--- config.mk ---
export PLATFORM = ihp-sg13g2
export DESIGN_NAME = wb_daq_sram_arbiter
export DESIGN_NICKNAME = d
export VERILOG_FILES = /design/src/rtl/wb_daq_pkg.sv /design/src/rtl/wb_daq_rr_pick.sv /design/src/rtl/wb_daq_sram_arbiter.sv
export SDC_FILE = /design/constraint.sdc
export NUM_CORES = 1
export LEC_CHECK = 0
export BUFFER_PORTS_ARGS = -buffer_cell sg13g2_buf_2
export CORE_MARGIN = 18
export CORE_UTILIZATION = 56
export CTS_BUF_LIST = sg13g2_buf_8 sg13g2_buf_16
export DETAILED_ROUTE_END_ITERATION = 6
export PLACE_DENSITY = 0.94
export SYNTH_ARGS = -nofsm -noshare
export SYNTH_HDL_FRONTEND = slang
export SYNTH_SLANG_ARGS = --single-unit
export TNS_END_PERCENT = 20
--- constraint.sdc ---
create_clock -name wb_clk -period 3.1 [get_ports wb_clk]
set_input_delay 0.155 -clock wb_clk [delete_from_list [all_inputs] [get_ports wb_clk]]
set_output_delay 0.155 -clock wb_clk [all_outputs]
set_load 0.01 [all_outputs]
--- src/rtl/wb_daq_pkg.sv ---
// Shared definitions for the DAQ SRAM write-side arbiter and its helpers:
// FSM state encoding and the channel-index / region-size arithmetic.
package wb_daq_pkg;

  typedef enum logic {
    ST_IDLE  = 1'b0,
    ST_WRITE = 1'b1
  } arb_state_e;

  // Width of a channel index; a one-channel build still needs one bit.
  function automatic int cw_of(input int channels);
    return (channels <= 1) ? 1 : $clog2(channels);
  endfunction

  // Words owned by each channel's circular region.
  function automatic int region_words(input int aw, input int channels);
    return 1 << (aw - cw_of(channels));
  endfunction

  localparam int DEF_DW       = 32;
  localparam int DEF_CHANNELS = 4;
  localparam int DEF_AW       = 10;
  localparam int DEF_REGION   = region_words(DEF_AW, DEF_CHANNELS);

endpackage

--- src/rtl/wb_daq_rr_pick.sv ---
// Combinational round-robin picker: first eligible bit searching upward
// from (last + 1), wrapping modulo the channel count.
module wb_daq_rr_pick
  import wb_daq_pkg::*;
#(
  parameter  int channels = DEF_CHANNELS,
  localparam int CW       = cw_of(channels)
) (
  input  logic [channels-1:0] i_eligible,
  input  logic [CW-1:0]       i_last,
  output logic [channels-1:0] o_pick,
  output logic [CW-1:0]       o_idx,
  output logic                o_valid
);

  logic          w_found;
  logic [CW-1:0] w_cand;

  // NOTE: every signal written here gets a default first, so no path leaves
  // it unassigned and no latch is inferred.
  always_comb begin
    w_found = 1'b0;
    w_cand  = '0;
    o_idx   = '0;
    o_pick  = '0;
    // Index arithmetic wraps naturally because channels is a power of two.
    for (int k = 1; k <= channels; k++) begin
      w_cand = i_last + CW'(k);
      if (!w_found && i_eligible[w_cand]) begin
        w_found = 1'b1;
        o_idx   = w_cand;
      end
    end
    if (w_found) o_pick[o_idx] = 1'b1;
  end

  assign o_valid = w_found;

endmodule

--- src/rtl/wb_daq_sram_arbiter.sv ---
// Round-robin arbiter sharing one SRAM write port among DAQ channels; each
// channel writes into its own circular region and gets sticky wrap status.
module wb_daq_sram_arbiter
  import wb_daq_pkg::*;
#(
  parameter int dw       = DEF_DW,
  parameter int channels = DEF_CHANNELS,
  parameter int aw       = DEF_AW
) (
  input  logic                   wb_clk,
  input  logic                   wb_rst,
  input  logic [channels-1:0]    start_sram,
  input  logic [channels*dw-1:0] data_in,
  input  logic [channels-1:0]    enable_mask,
  input  logic                   clear,
  input  logic                   sram_ack,
  output logic [channels-1:0]    grant,
  output logic                   sram_we,
  output logic [aw-1:0]          sram_addr,
  output logic [dw-1:0]          sram_data,
  output logic                   busy,
  output logic [channels-1:0]    wrapped
);

  localparam int CW = cw_of(channels);
  localparam int PW = aw - CW;

  arb_state_e          r_state;
  logic [PW-1:0]       r_ptr [channels];
  logic [CW-1:0]       r_last;
  logic [CW-1:0]       r_idx;
  logic [channels-1:0] r_grant;
  logic                r_we;
  logic [aw-1:0]       r_addr;
  logic [dw-1:0]       r_data;
  logic                r_busy;
  logic [channels-1:0] r_wrapped;

  logic [dw-1:0]       w_words [channels];
  logic [channels-1:0] w_pick_oh;
  logic [CW-1:0]       w_pick_idx;
  logic                w_pick_valid;
  logic [PW-1:0]       w_ptr_sel;

  always_comb begin
    for (int i = 0; i < channels; i++) w_words[i] = data_in[i*dw +: dw];
  end

  // A grant issued alongside clear already targets the cleared pointer.
  assign w_ptr_sel = clear ? '0 : r_ptr[w_pick_idx];

  wb_daq_rr_pick #(.channels(channels)) u_pick (
    .i_eligible (start_sram & enable_mask),
    .i_last     (r_last),
    .o_pick     (w_pick_oh),
    .o_idx      (w_pick_idx),
    .o_valid    (w_pick_valid)
  );

  // NOTE: state is updated only with non-blocking assignments so every read
  // in this block sees the pre-edge value, independent of statement order.
  always_ff @(posedge wb_clk) begin
    if (wb_rst) begin
      r_state   <= ST_IDLE;
      r_last    <= CW'(channels - 1);
      r_idx     <= '0;
      r_grant   <= '0;
      r_we      <= 1'b0;
      r_addr    <= '0;
      r_data    <= '0;
      r_busy    <= 1'b0;
      r_wrapped <= '0;
      // NOTE: the pointer array is a handful of flops, not a RAM, so it is
      // reset like any other register.
      for (int i = 0; i < channels; i++) r_ptr[i] <= '0;
    end else begin
      r_grant <= '0;
      case (r_state)
        ST_IDLE: begin
          if (w_pick_valid) begin
            r_idx   <= w_pick_idx;
            r_addr  <= {w_pick_idx, w_ptr_sel};
            r_data  <= w_words[w_pick_idx];
            r_grant <= w_pick_oh;
            r_we    <= 1'b1;
            r_busy  <= 1'b1;
            r_state <= ST_WRITE;
          end
        end
        ST_WRITE: begin
          if (sram_ack) begin
            r_we    <= 1'b0;
            r_busy  <= 1'b0;
            r_last  <= r_idx;
            r_state <= ST_IDLE;
            if (!clear) begin
              r_ptr[r_idx] <= r_ptr[r_idx] + 1'b1;
              if (&r_ptr[r_idx]) r_wrapped[r_idx] <= 1'b1;
            end
          end
        end
        default: r_state <= ST_IDLE;
      endcase
      // Later assignments win, so clear overrides any same-cycle increment.
      if (clear) begin
        r_wrapped <= '0;
        for (int i = 0; i < channels; i++) r_ptr[i] <= '0;
      end
    end
  end

  assign grant     = r_grant;
  assign sram_we   = r_we;
  assign sram_addr = r_addr;
  assign sram_data = r_data;
  assign busy      = r_busy;
  assign wrapped   = r_wrapped;

endmodule

# After elaboration in Yosys (flattened, before gate mapping)

Memory sizes are Yosys's and may differ from the RTL's. A register that Yosys moved wholly into a read port is not among the register bits.
Cells that the tools add are included.

Add/subtract/negate cells: 4
Magnitude comparators: 9
Equal/unequal tests: 2
Multiplexer cells: 49
Bitwise logic cells: 9
Reductions and logical operators: 15

Operators by type and width:

| kind                                                                                 | number |
|---|---|
| 32-bit binary-select mux with 2-bit select                                           | 1 |
| 32-bit two-way mux                                                                   | 2 |
| 8-bit two-way mux                                                                    | 6 |
| 1-bit two-way mux                                                                    | 25 |
| 2-bit by 3-bit < comparator with 1-bit output (second input constant)                | 6 |
| 2-bit two-way mux                                                                    | 7 |
| 10-bit AND reduction                                                                 | 1 |
| 8-bit by 1-bit adder with 8-bit output (second input constant)                       | 1 |
| 1-bit binary-select mux with 2-bit select                                            | 4 |
| 8-bit OR reduction                                                                   | 1 |
| 2-bit AND reduction                                                                  | 3 |
| 1-bit logical AND                                                                    | 5 |
| 2-bit adder (second input constant)                                                  | 2 |
| 4-bit AND                                                                            | 1 |
| 1-bit demux with 2-bit select                                                        | 2 |
| 2-bit by 1-bit greater-or-equal comparator with 1-bit output (second input constant) | 2 |
| 1-bit OR                                                                             | 4 |
| 4-bit OR                                                                             | 1 |
| 1-bit one-hot mux with 2 select lines                                                | 2 |
| 3-bit greater-or-equal comparator (second input constant)                            | 1 |
| 1-bit zero test                                                                      | 3 |
| 2-bit inverter with 3-bit output                                                     | 1 |
| 3-bit OR reduction                                                                   | 1 |
| 2-bit by 1-bit adder with 2-bit output (second input constant)                       | 1 |
| other kinds (4)                                                                      | 5 |

Register bits after elaboration: 56
Bits in writable memories: 32
Input bits: 140
Output and inout bits: 52
Logic and storage cells: 97
Memories kept: 1

Memories:

| memory | depth | width | read ports | clocked after memory_dff | write ports | line                      | source |
|---|---|---|---|---|---|---|---|
| r_ptr  | 4     | 8     | 2          | 1                        | 4           | wb_daq_sram_arbiter.sv:29 | `logic [PW-1:0] r_ptr [channels];` |

# Depth between registers and ports, before layout

Gate-level depths: netlist (run 1).

Word-level depth: 17
Depth in mapped cells: 9
Depth with buffers taken out: 6

# By module

Synthesis (run 1) repeated with hierarchy kept, for this count alone.

Cells, all modules: 517
Area total of the unflattened synthesis: 9619.3 µm²

Modules (own cells, without submodules):

| module              | times used | cells each | area an instance (µm²) | seq. area each (µm²) |
|---|---|---|---|---|
| wb_daq_sram_arbiter | 1          | 483        | 9260.1                 | 4311.0 |
| wb_daq_rr_pick      | 1          | 34         | 359.2                  | 0.0 |

# Worst setup path before layout (run 1)

No wires, ideal clock.

Path type: flip-flop to flip-flop
Start point: register (tool-made name)
End point: memory r_ptr[2][7] (netlist bit)
Arrival time: 1216 ps
Slack: 1757 ps
Stages on the path, launching flop included: 9
Path buffers: 2
Clock period less this slack: 1343 ps
Path through: dfrbpq_1 -> buf_16 -> mux4_1 -> buf_8 -> nand4_1 -> or2_2 -> nor3_2 -> xnor2_1 -> o21ai_1

RTL lines:

| element       | line |
|---|---|
| end, declared | wb_daq_sram_arbiter.sv:29 |

==> metrics.md, run 1 <==
| Metric | Value |
|---|---|
| Initial DRC Count | between 300 and 400 |
| Post-Synthesis Cells | slightly above 500 |
| PwrDens | 265 nW/um^2 |
| IO Pins | about 190 |
| Power share of the combinational group | 12.5% |
| Fin nets | around 950 |
| CP startpoint kind | register |
| Mux cell area share after synthesis | 10.2% |
| Highest metal used | Metal5 |
| WL Metal4 | about 2.1 mm |
| Antenna violations before repair | 0 |
| Netlist cell types | 32 |
| Fraction of layout instances using a drive strength above 1 | 26.0% |
| Clock Tree Buf Depth | 2 |
| Die H | ~160 um |
| DIE WIDTH | 162 um |
| Xor-xnor portion of the synthesized cell area | 1.15% |
| Num CTS Buffers | 17 |
| Worst-Skew Late Latency | approximately 0.3 ns |
| DR vias | about 5,200 |
| Crit-path slowest cell | mux4_1 |
| Main combinational cell family by area after synthesis | compound AO/OA/AOI/OAI gates |
| Switching power | between 0.6 and 0.7 mW |
| Slew Limit Fails | 0 |
| Clk pwr share | a little over a third |
| Top achievable clock speed | a little over 500 MHz |
| Leakage power | approximately 330 nW |
| Diode count | 0 |
| Worst path max stage delay | between 0.3 and 0.4 ns |
| Clk slew on worst S/H paths | ~0.03 ns |
| Unrepaired setup endpoints after global routing | no |
| Crit-path max FO | 7 |
| Final ANT Viol Nets | 0 |
| Post-synthesis simple-gate area fraction | 12.0% |
| WL/cell | 30.7 um |
| Post-Syn Area | roughly 9000 sq um |
| Seq cells post-synth | roughly 90 |
| Layout area overhead | 35.0% |
| First-pass DRT Iterations | 5 |
| Worst Max-Slew Pin Slew | between 0.6 and 0.7 ns |
| GRT overflow | 0 |
| Cts hold-fix bufs | 0 |
| Final HPWL DP | about 20 mm |
| Post-CTS sizing | 0 |
| Sequential area share after synthesis | 48.6% |
| Die area | ~26,000 sq um |
| # setup viols final | 0 |
| Core region area | 15,600 sq um |
| Post-Route Utilization | 76.6% |
| CTS tree | built |
| Placer congestion estimate | between 0.5 and 0.6 |
| Metal3 wire len | 10.3 mm |
| Setup TNS | 0 ns |
| Yosys warns | 1 |
| Int Pwr | ~2.6 mW |
| Switching power share of the total | 18.9% |
| Final setup skew | about 0.011 ns |
| GR Util All Layers | between 10% and 20% |
| Worst EP required | between 3 and 4 ns |
| Hold crit path type | in2reg |
| Fin crit period | roughly 2.0 ns |
| Area fraction in compound gates after synthesis | about 21% |
| Metal2 WL | ~12 mm |
| Outcome | complete, but fails checks |
| Critical path cell sequence | buf_1, mux4_1, nand4_1, or2_2, nor3_2, xnor2_1, o21ai_1 |
| Max Cap Viol | 0 |
| Row count | 33 |
| Initial Util | 56.7% |
| Tap cells | 0 |
| Mean Syn Cell Area | around 18 sq um |
| Max VDD drop | ~8000 uV |
| WL final | about 25 mm |
| Crit end category | register |
| Number of global-route vias before repair | 4,965 |
| Remaining DRCs | 0 |
| Hold path depth | 2 |
| Period utilisation layout | 63.4% |
| Pins over their fanout limit | 1 |
| CTS H-tree depth | 4 |
| Largest net degree at the start of global routing | 17 |
| Port buffer count | approximately 190 |
| Clock root buffer | buf_8 |
| Drt via density | between 6 and 7 |
| First-pass GRT wire length | between 30 and 40 mm |
| R2R depth | 7 |
| Slew Limit Headroom | 75.5% |
| Sequential power share | 51.6% |
| Post-CTS setup buffer count | 0 |
| Worst setup path class | reg2reg |
| Crit path DAT | between 2 and 2.5 ns |
| CTS sink cnt | between 80 and 90 |
| Final Hold Fails | 0 |
| Failing checks | fanout limit |
Yosys cell counts:
| cell | instances | area (sq um) |
|---|---|---|
| dfrbpq_1 | 88 | 4310 |
| a221oi_1 | 56 | 813 |
| o21ai_1 | 49 | 445 |
| nand2_1 | 48 | 348 |
| buf_1 | 39 | 283 |
| nand3_1 | 37 | 336 |
| inv_1 | 35 | 191 |
| mux2_1 | 35 | 635 |
| a22oi_1 | 30 | 325 |
| a21oi_1 | 14 | 127 |
| a21o_1 | 10 | 127 |
| buf_2 | 8 | 72.6 |
| and2_1 | 7 | 63.5 |
| mux4_1 | 7 | 267 |
| nor2_1 | 7 | 50.8 |
| xnor2_1 | 6 | 87.1 |
| nand3b_1 | 4 | 50.8 |
| nor2b_1 | 4 | 36.3 |
| nand4_1 | 3 | 32.7 |
| or2_1 | 3 | 27.2 |
| buf_8 | 2 | 47.2 |
| nand2b_1 | 2 | 18.1 |
| nor3_1 | 2 | 18.1 |
| and3_1 | 1 | 12.7 |
| buf_16 | 1 | 45.4 |
| nor3_2 | 1 | 16.3 |
| nor4_1 | 1 | 10.9 |
| nor4_2 | 1 | 21.8 |
| or2_2 | 1 | 10.9 |
| or3_1 | 1 | 12.7 |
| tiehi | 1 | 7.26 |
| xor2_1 | 1 | 14.5 |
area by class of cell:
cell class	instances	area (sq um)
Sequential cell	88	4310
Multi-Input combinational cell	331	3910
Fill cell	610	3660
Timing Repair Buffer	245	2120
Clock buffer	17	749
Tie cell	88	639
Inverter	35	191
Clock inverter	8	43.5
cells by family (layout without fill, tap and decap cells):
family / after synthesis / count (layout)
XOR/XNOR: 7 / 7
AND/OR/NAND/NOR: 123 / 123
other: 1 / 88
multiplexers: 42 / 42
flip-flops: 88 / 88
buffers and inverters: 85 / 305
AO/OA/AOI/OAI: 159 / 159
critical path: cells and delay by family (launching register included):
kind | cells | cell delay, ns
compound gates | 1 | 0.10
xor+xnor | 1 | 0.23
buf+inv | 1 | 0.27
flops | 1 | 0.27
mux | 1 | 0.33
simple gates | 3 | 0.64
through the flow:
step	cell area [sq um]	worst slack, ns	hold WS, ns	total power, mW	std cells
floorplan	9500	1.76	0.247	1.87	592
global placement	11200	1.39	0.278	2.01	787
detailed placement	11200	1.27	0.282	2.03	787
CTS	12000	1.18	0.0574	3.17	812
global route	12000	1.05	0.0532	3.26	812
finish	12000	1.13	0.0722	3.17	812
sequential cells by signal, summed over array words and instances, names as in the netlist, named ones only:
signal,flops
busy,1
r_idx,2
r_ptr,32
wrapped,4
sram_addr,8
r_state,1
r_last,2
sram_data,32
grant,4
final timing paths:
check	from	to	slack [ns]
setup / recovery	register	r_ptr[0][7]$_SDFFCE_PN0P_	1.13
setup reg to reg	register	r_ptr[0][7]$_SDFFCE_PN0P_	1.13
hold reg to reg	wrapped[0]$_SDFFE_PP0P_	wrapped[0]$_SDFFE_PP0P_	0.28
hold / removal	sram_ack	r_state$_SDFF_PP0_	0.07
layer usage:
metal	vias to the layer above	track usage (%)
Metal5	-	0
Metal1	2472	-
Metal2	2386	33.2
Metal4	4	1.42
Metal3	334	17.8
cell usage in the layout, fill, tap and decap left out, drive strengths merged:
cell / instances
nor2b: 4
nand2b: 2
nor3: 3
a22oi: 30
xor2: 1
mux4: 7
and3: 1
nand3: 37
nor4: 2
xnor2: 6
dfrbpq: 88
nand3b: 4
o21ai: 49
or2: 4
tiehi: 88
nand4: 3
mux2: 35
buf: 262
a21oi: 14
a221oi: 56
nand2: 48
and2: 7
nor2: 7
inv: 43
a21o: 10
or3: 1
power by group through the flow:
stage	clock network, mW	logic (mW)	registers, mW
finish	1.14	0.398	1.64
global route	1.19	0.427	1.64
CTS	1.15	0.391	1.64
detailed placement	0	0.385	1.65
global placement	0	0.368	1.65
floorplan	0	0.216	1.65
(Power assumes the default switching activity.)
==> run 2: changes to the inputs <==
- ABC_AREA: default -> 1
- CORE_UTILIZATION: 56 -> 53
- PLACE_DENSITY: 0.94 -> 0.87
- clock period: 3.1 -> 2.04 ns (I/O delays scaled with it)
==> metrics.md, run 2 <==
| Metric | Value |
|---|---|
| PwrDens | 436 nW/um^2 (+64%) |
| Post-CTS setup buffer count | 0 (unchanged) |
| Commonest non-fill, non-tap cell in the layout | buf_2 |
| Fraction of layout instances using a drive strength above 1 | 28.8% (+2.9 points) |
| First-pass GRT wire length | 36.9 mm (-0.25%) |
| Number of global-route vias before repair | 5,539 (+12%) |
| Leakage power | 396 nW (+21%) |
| Largest net degree at the start of global routing | 17 (unchanged) |
| CTS sink cnt | 88 (unchanged) |
| Crit-path max FO | 8 (+1) |
| Max Cap Viol | 0 (unchanged) |
| FILL cells | 882 (+45%) |
| WHS Endpoint | r_state$_SDFF_PP0_ |
| Placer congestion estimate | 0.492 (-12%) |
| Post-Syn Area | 9910 sq um (+12%) |
| Reg-to-Reg Start | r_last[0]$_SDFFE_PP1P_ |
| Cell taking the most area after synthesis | dfrbpq_1 |
| Most common cell on crit path | nand3_1 |
| Sequential area share after synthesis | 43.5% (-5.1 points) |
| Worst setup path class | reg2reg |
| Worst Max-Slew Pin Slew | 0.471 ns (-0.145 ns) |
| Global route hottest layer | Metal2 |
| GR Util All Layers | 10.8% (-1.8 points) |
| Outcome | complete, but fails checks |
| Clock Tree Buf Depth | 2 (unchanged) |
| Clk pwr share | 30.5% (-5.4 points) |
| Slew Limit Headroom | 81.2% (+5.8 points) |
| Clock root buffer | buf_8 |
| Final setup skew | 0.00470 ns (-0.00619 ns) |
| Diode count | 0 (unchanged) |
| Critical path cell sequence | buf_2, inv_4, nand3_1, nand3_1, nand2_2, nand3_1, nand3_1, nor2_2, inv_1, buf_1, nor2b_1, nor3_2, nor2_2 |
| Most frequent cells in the layout | buf_2, nand2_1, dfrbpq_1, tiehi, o21ai_1 |
| R2r endpoint | sram_data[18]$_SDFFE_PP0P_ |
| Synth Flop Type | dfrbpq_1 |
| Core region area | 18,000 sq um (+15%) |
| CTS tree | built |
| Metal2 global-route usage | 27.1% (-6.1 points) |
| Crit-path slowest cell | nand3_1 |
| Final ANT Viol Nets | 0 (unchanged) |
| Max VDD drop | 10,200 uV (+30%) |
| Fin crit period | 1.80 ns (-0.171 ns) |
| Int Pwr | 4.25 mW (+65%) |
| Largest delay contributor family on the critical path | simple AND/OR/NAND/NOR gates |
| Final Hold Fails | 0 (unchanged) |
| Row count | 35 (+6.1%) |
| CP startpoint kind | register |
| Crit path DAT | 1.97 ns (-0.16 ns) |
| WL/cell | 24.0 um (-22%) |
| Failing checks | fanout limit |
| Worst-Skew Late Latency | 0.29 ns (about the same) |
| Die H | 173 um (+6.8%) |
| Synth top cells by count | nand2_1, dfrbpq_1, o21ai_1 |
| DR vias | 5,638 (+8.5%) |
| Pins over their fanout limit | 1 (unchanged) |
| Power share of the combinational group | 23.4% (+11 points) |
| GRT overflow | 0 (unchanged) |
| Worst path max stage delay | 0.25 ns (-0.08 ns) |
| Synth top area share | 43.5% (-5.1 points) |
| Placement-stage cell area | 12,200 sq um (+9.4%) |
| Routing usage on Metal3 | 16.7% (-1.1 points) |
| Top achievable clock speed | 557 MHz (+9.5%) |
| Clk slew on worst S/H paths | 0.03 ns (about the same) |
| CTS H-tree depth | 4 (unchanged) |
| Cts hold-fix bufs | 0 (unchanged) |
| Initial Util | 55.0% (-1.8 points) |
| Hold Worst Slack | 0.0301 ns (-0.0422 ns) |
| Num CTS Buffers | 17 (unchanged) |
| Sequential power share | 46.1% (-5.5 points) |
| Post-Synthesis Cells | 704 (+39%) |
| Hold path depth | 3 (+1) |
| Final HPWL DP | 20.1 mm (+2.2%) |
| Crit end category | register |
| Period utilisation layout | 88.1% (+25 points) |
| Initial DRC Count | 422 (+9.6%) |
| Final instance area | 13,000 sq um (+8.7%) |
| Netlist cell types | 31 (-3.1%) |
| Port buffer count | 191 (unchanged) |
| Most common cell in the netlist | nand2_1 |
| Setup TNS | 0 ns (unchanged) |
| Seq cells post-synth | 88 (unchanged) |
| Mean Syn Cell Area | 14.1 sq um (-20%) |
| GR Util Metal4 | 0.535% (-0.88 points) |
| Hold_sp | sram_ack |
| Layout area overhead | 31.3% |
| WL final | 24.7 mm (-0.99%) |
| Tap cells | 0 (unchanged) |
| IO Pins | 192 (unchanged) |
| Switching power | 1.42 mW (+140%) |
| Yosys warns | 1 (unchanged) |
| Remaining DRCs | 0 (unchanged) |
| DIE WIDTH | 173 um (+6.8%) |
| R2R setup slack | 0.24 ns (-0.89 ns) |
| WP buf/inv | 4 (+3) |
| First-pass DRT Iterations | 4 (-1) |
| Antenna violations before repair | 0 (unchanged) |
| # setup viols final | 0 (unchanged) |
| Switching power share of the total | 25.1% (+6.2 points) |
| Slew Limit Fails | 0 (unchanged) |
| R2R depth | 13 (+6) |
| Worst EP required | 2.21 ns (-1.06 ns) |
| Synth top area cells | dfrbpq_1, nand2_1, o21ai_1, nand3_1, a21oi_1 |
| Drt via density | 5.50 (-14%) |
| Fin nets | 1,160 (+23%) |
| Hold crit path type | in2reg |
| Die area | 29,800 sq um (+14%) |
| Unrepaired setup endpoints after global routing | no |
[run 2: changes by cell type in the layout (fill, tap and decap cells not counted), moves of 21 or more]
cell / delta
nand2_1: +141
a221oi_1: -56
a21oi_1: +41
nor2b_1: +40
mux2_1: -35
nor2_2: +35
nand3_1: +21
o21ai_1: +21
[run 2: worst max path at each step]
stage / endpoint / start / depth (start not counted)
3_5_place_dp: sram_data[30]$_SDFFE_PP0P_ / r_last[0]$_SDFFE_PP1P_ / 14
5_1_grt: sram_addr[6]$_SDFFE_PP0P_ / r_last[0]$_SDFFE_PP1P_ / 18
3_3_place_gp: sram_data[24]$_SDFFE_PP0P_ / r_last[0]$_SDFFE_PP1P_ / 14
6_report: sram_data[18]$_SDFFE_PP0P_ / r_last[0]$_SDFFE_PP1P_ / 13
4_1_cts: sram_data[23]$_SDFFE_PP0P_ / r_last[0]$_SDFFE_PP1P_ / 14
2_1_floorplan: sram_data[13]$_SDFFE_PP0P_ / r_last[0]$_SDFFE_PP1P_ / 15
[run 2: power groups by stage]
stage / combinational, mW / sequential, mW / clock [mW]
3_5_place_dp: 1.30 / 2.63 / 0
5_1_grt: 1.46 / 2.63 / 1.82
2_1_floorplan: 0.904 / 2.66 / 0
3_3_place_gp: 1.28 / 2.63 / 0
4_1_cts: 1.32 / 2.62 / 1.75
6_report: 1.33 / 2.62 / 1.73
[run 2: tightest hold or removal path, stage by stage]
cell	delay, ns
buf_2	0.06
nand2b_1	0.07
a21oi_1	0.05
[run 2: cells by family (layout without fill, tap and decap cells)]
logic type | Yosys count | count (layout) | share of synthesized area [%]
buffers and inverters | 62 | 297 | 6.46
AND/OR/NAND/NOR | 399 | 399 | 35.0
flip-flops | 88 | 88 | 43.5
other | 1 | 88 | 0.0732
XOR/XNOR | 8 | 8 | 1.17
AO/OA/AOI/OAI | 146 | 146 | 13.8
[run 2: area by class of cell]
type | instances | area, sq um | share of cell area, %
tie cells | 88 | 639 | 4.91
clock inverters | 8 | 43.5 | 0.335
inverters | 24 | 138 | 1.06
flip-flops and latches | 88 | 4310 | 33.1
multi-input cells | 553 | 4960 | 38.1
repair buffers | 248 | 2180 | 16.7
clock buffers | 17 | 749 | 5.76
[run 2: routing by layer]
metal,vias to the layer above,wire [um]
Metal5,-,1
Metal4,2,1090
Metal3,187,10800
Metal2,2502,12800
Metal1,2947,-
[run 2: repair_timing]
action                                  4_1_cts  5_1_grt
endpoints found under the hold margin         0        0
endpoints found under the setup margin        0       11
resized for setup                             0        1
[run 2: metrics by stage]
step / setup WS [ns] / power, mW / util (%) / instances
floorplan: 0.614 / 3.56 / - / 791
global placement: 0.280 / 3.91 / 67.7 / 1001
detailed placement: 0.245 / 3.94 / 67.7 / 1001
CTS: 0.204 / 5.68 / 72.1 / 1026
global route: 0.0174 / 5.91 / 72.2 / 1026
finish: 0.244 / 5.68 / 72.2 / 1026
==> run 3: changes to the inputs <==
- CORE_UTILIZATION: 53 -> 50
- CTS_BUF_LIST: sg13g2_buf_8 sg13g2_buf_16 -> default
- PLACE_DENSITY: 0.87 -> 0.83
==> metrics.md, run 3 (synthesis results as in run 2) <==
| Metric | Value |
|---|---|
| WL Metal4 | 958 um (-12%) |
| WP buf/inv | 4 (unchanged) |
| Crit end category | register |
| Fraction of layout instances using a drive strength above 1 | 29.3% (+0.45 points) |
| Die H | 177 um (+2.3%) |
| Largest delay contributor family on the critical path | simple AND/OR/NAND/NOR gates |
| Failing checks | fanout limit |
| Unrepaired setup endpoints after global routing | no |
| Largest net degree at the start of global routing | 17 (unchanged) |
| Reg-to-Reg Start | r_last[0]$_SDFFE_PP1P_ |
| Core region area | 19,600 sq um (+8.7%) |
| Hold_sp | data_in[33] |
| Crit-path slowest cell | dfrbpq_2 |
| Layout area overhead | 31.4% (about the same) |
| WHS Endpoint | sram_data[1]$_SDFFE_PP0P_ |
| CTS tree | built |
| DIE WIDTH | 177 um (+2.3%) |
| Metal2 WL | 12.0 mm (-6.2%) |
| First-pass GRT wire length | 35.6 mm (-3.5%) |
| Most frequent cells in the layout | buf_2, nand2_1, tiehi, dfrbpq_1, o21ai_1 |
| Slew Limit Fails | 0 (unchanged) |
| Max VDD drop | 20,200 uV (+98%) |
| Area occupied by multi-input gates | 4960 sq um (unchanged) |
| Crit-path max FO | 8 (unchanged) |
| Worst EP required | 2.22 ns (about the same) |
| Diode count | 0 (unchanged) |
| Clock Tree Buf Depth | 2 (unchanged) |
| Cts hold-fix bufs | 0 (unchanged) |
| Setup TNS | 0 ns (unchanged) |
| Worst Max-Slew Pin Slew | 0.446 ns (-0.0251 ns) |
| Row count | 37 (+5.7%) |
| Fin crit period | 1.85 ns (+0.0543 ns) |
| Register area | 4310 sq um (about the same) |
| Critical path cell sequence | buf_1, nand2_1, nand2_1, nand2_1, nor2_1, nand2_1, nand3_1, nand2_2, buf_1, buf_2, buf_1, nand3_1, nand2_1, nor2_1, nor2b_1, nor2b_1, nor2b_1 |
| Antenna violations before repair | 0 (unchanged) |
| Commonest non-fill, non-tap cell in the layout | buf_2 |
| R2r endpoint | sram_addr[1]$_SDFFE_PP0P_ |
| CTS sink cnt | 88 (unchanged) |
| Post-CTS sizing | 0 (unchanged) |
| WL/cell | 23.1 um (-3.8%) |
| Pre-CTS setup slack | 0.157 ns (-0.0877 ns) |
| # setup viols final | 0 (unchanged) |
| Number of global-route vias before repair | 5,304 (-4.2%) |
| First-pass DRT Iterations | 5 (+1) |
| Num CTS Buffers | 17 (unchanged) |
| Period utilisation layout | 90.7% (+2.7 points) |
| Final Hold Fails | 0 (unchanged) |
| GR Util All Layers | 9.97% (-0.83 points) |
| CP startpoint kind | register |
| CTS H-tree depth | 4 (unchanged) |
| Final setup skew | 0.00924 ns (+0.00455 ns) |
| Hold path depth | 3 (unchanged) |
| R2R setup slack | 0.19 ns (-0.05 ns) |
| Clock root buffer | buf_8 |
| Hold crit path type | in2reg |
| Die area | 31,300 sq um (+4.7%) |
| R2R depth | 17 (+4) |
| Pwr Total | 5.65 mW (-0.50%) |
| Clk slew on worst S/H paths | 0.03 ns (about the same) |
| Post-CTS setup buffer count | 0 (unchanged) |
| Outcome | complete, but fails checks |
| DR vias | 5,539 (-1.8%) |
| Post-route setup slack | 0.189 ns (-0.0543 ns) |
| WL final | 23.7 mm (-4.0%) |
| GRT overflow | 0 (unchanged) |
| Highest metal used | Metal4 |
| Pins over their fanout limit | 1 (unchanged) |
| Top achievable clock speed | 540 MHz (-2.9%) |
| Tap cells | 0 (unchanged) |
| Metal3 wire len | 10.7 mm (-0.56%) |
| Initial Util | 50.6% (-4.4 points) |
| Max Cap Viol | 0 (unchanged) |
| Crit path DAT | 2.03 ns (+0.06 ns) |
| Fin nets | 1,158 (-0.17%) |
| Leakage power | 496 nW (+25%) |
| Port buffer count | 191 (unchanged) |
| Final ANT Viol Nets | 0 (unchanged) |
| Slew Limit Headroom | 82.2% (+1.0 points) |
| Worst-Skew Late Latency | 0.30 ns (about the same) |
| Remaining DRCs | 0 (unchanged) |
| Worst path max stage delay | 0.24 ns (about the same) |
| IO Pins | 192 (unchanged) |
| FILL cells | 1,003 (+14%) |
| Drt via density | 5.41 (-1.6%) |
| Most common cell on crit path | nand2_1 |
| Placer congestion estimate | 0.506 (+2.7%) |
| PwrDens | 434 nW/um^2 (-0.58%) |
| Final HPWL DP | 19.5 mm (-2.7%) |
| Initial DRC Count | 414 (-1.9%) |
| Worst setup path class | reg2reg |
## run 3: changes by cell type in the layout (fill, tap and decap cells not counted), sizes merged
cell	before	now
buf	265	263
## run 3: how the worst max path moves through the flow
stage / slack (ns) / end / start / cells after the start
global route: 0.01 / sram_data[6]$_SDFFE_PP0P_ / r_last[0]$_SDFFE_PP1P_ / 12
CTS: 0.11 / sram_addr[1]$_SDFFE_PP0P_ / r_last[0]$_SDFFE_PP1P_ / 17
floorplan: 0.61 / sram_data[13]$_SDFFE_PP0P_ / r_last[0]$_SDFFE_PP1P_ / 15
detailed placement: 0.16 / sram_addr[1]$_SDFFE_PP0P_ / r_last[0]$_SDFFE_PP1P_ / 17
finish: 0.19 / sram_addr[1]$_SDFFE_PP0P_ / r_last[0]$_SDFFE_PP1P_ / 17
global placement: 0.24 / sram_data[10]$_SDFFE_PP0P_ / r_last[0]$_SDFFE_PP1P_ / 12
## run 3: report_power, final
group / switching, mW / total [mW] / internal, mW
logic: 0.798 / 1.33 / 0.526
registers: 0.0666 / 2.62 / 2.55
clock network: 0.520 / 1.71 / 1.18
## run 3: worst register-to-register path, stage delays in order (launching register included)
cell and delay [ns]:
dfrbpq_2 0.24, buf_1 0.14, nand2_1 0.07, nand2_1 0.08
nand2_1 0.12, nor2_1 0.09, nand2_1 0.08, nand3_1 0.06
nand2_2 0.10, buf_1 0.13, buf_2 0.13, buf_1 0.14
nand3_1 0.06, nand2_1 0.06, nor2_1 0.07, nor2b_1 0.04
nor2b_1 0.07, nor2b_1 0.05
## run 3: cell type report
type / count / area share [%]
tie: 88 / 4.90
timing repair buffer: 246 / 16.8
multi-input combinational: 553 / 38.0
clock inverter: 8 / 0.334
sequential: 88 / 33.1
inverter: 24 / 1.06
clock buffer: 17 / 5.75
## run 3: layer usage
layer / up-vias / GRT usage (%)
Metal1: 2947 / -
Metal5: - / 0
Metal2: 2443 / 24.7
Metal3: 149 / 15.9
Metal4: 0 / 0.276
## run 3: metrics by stage
stage / instances / hold WS, ns / util (%) / area (sq um)
CTS: 1024 / 0.0191 / 66.4 / 13000
detailed placement: 999 / 0.294 / 62.4 / 12200
finish: 1024 / 0.0337 / 66.4 / 13000
global route: 1024 / 0.0148 / 66.4 / 13000
floorplan: 791 / 0.239 / - / 10500
global placement: 999 / 0.288 / 62.4 / 12200
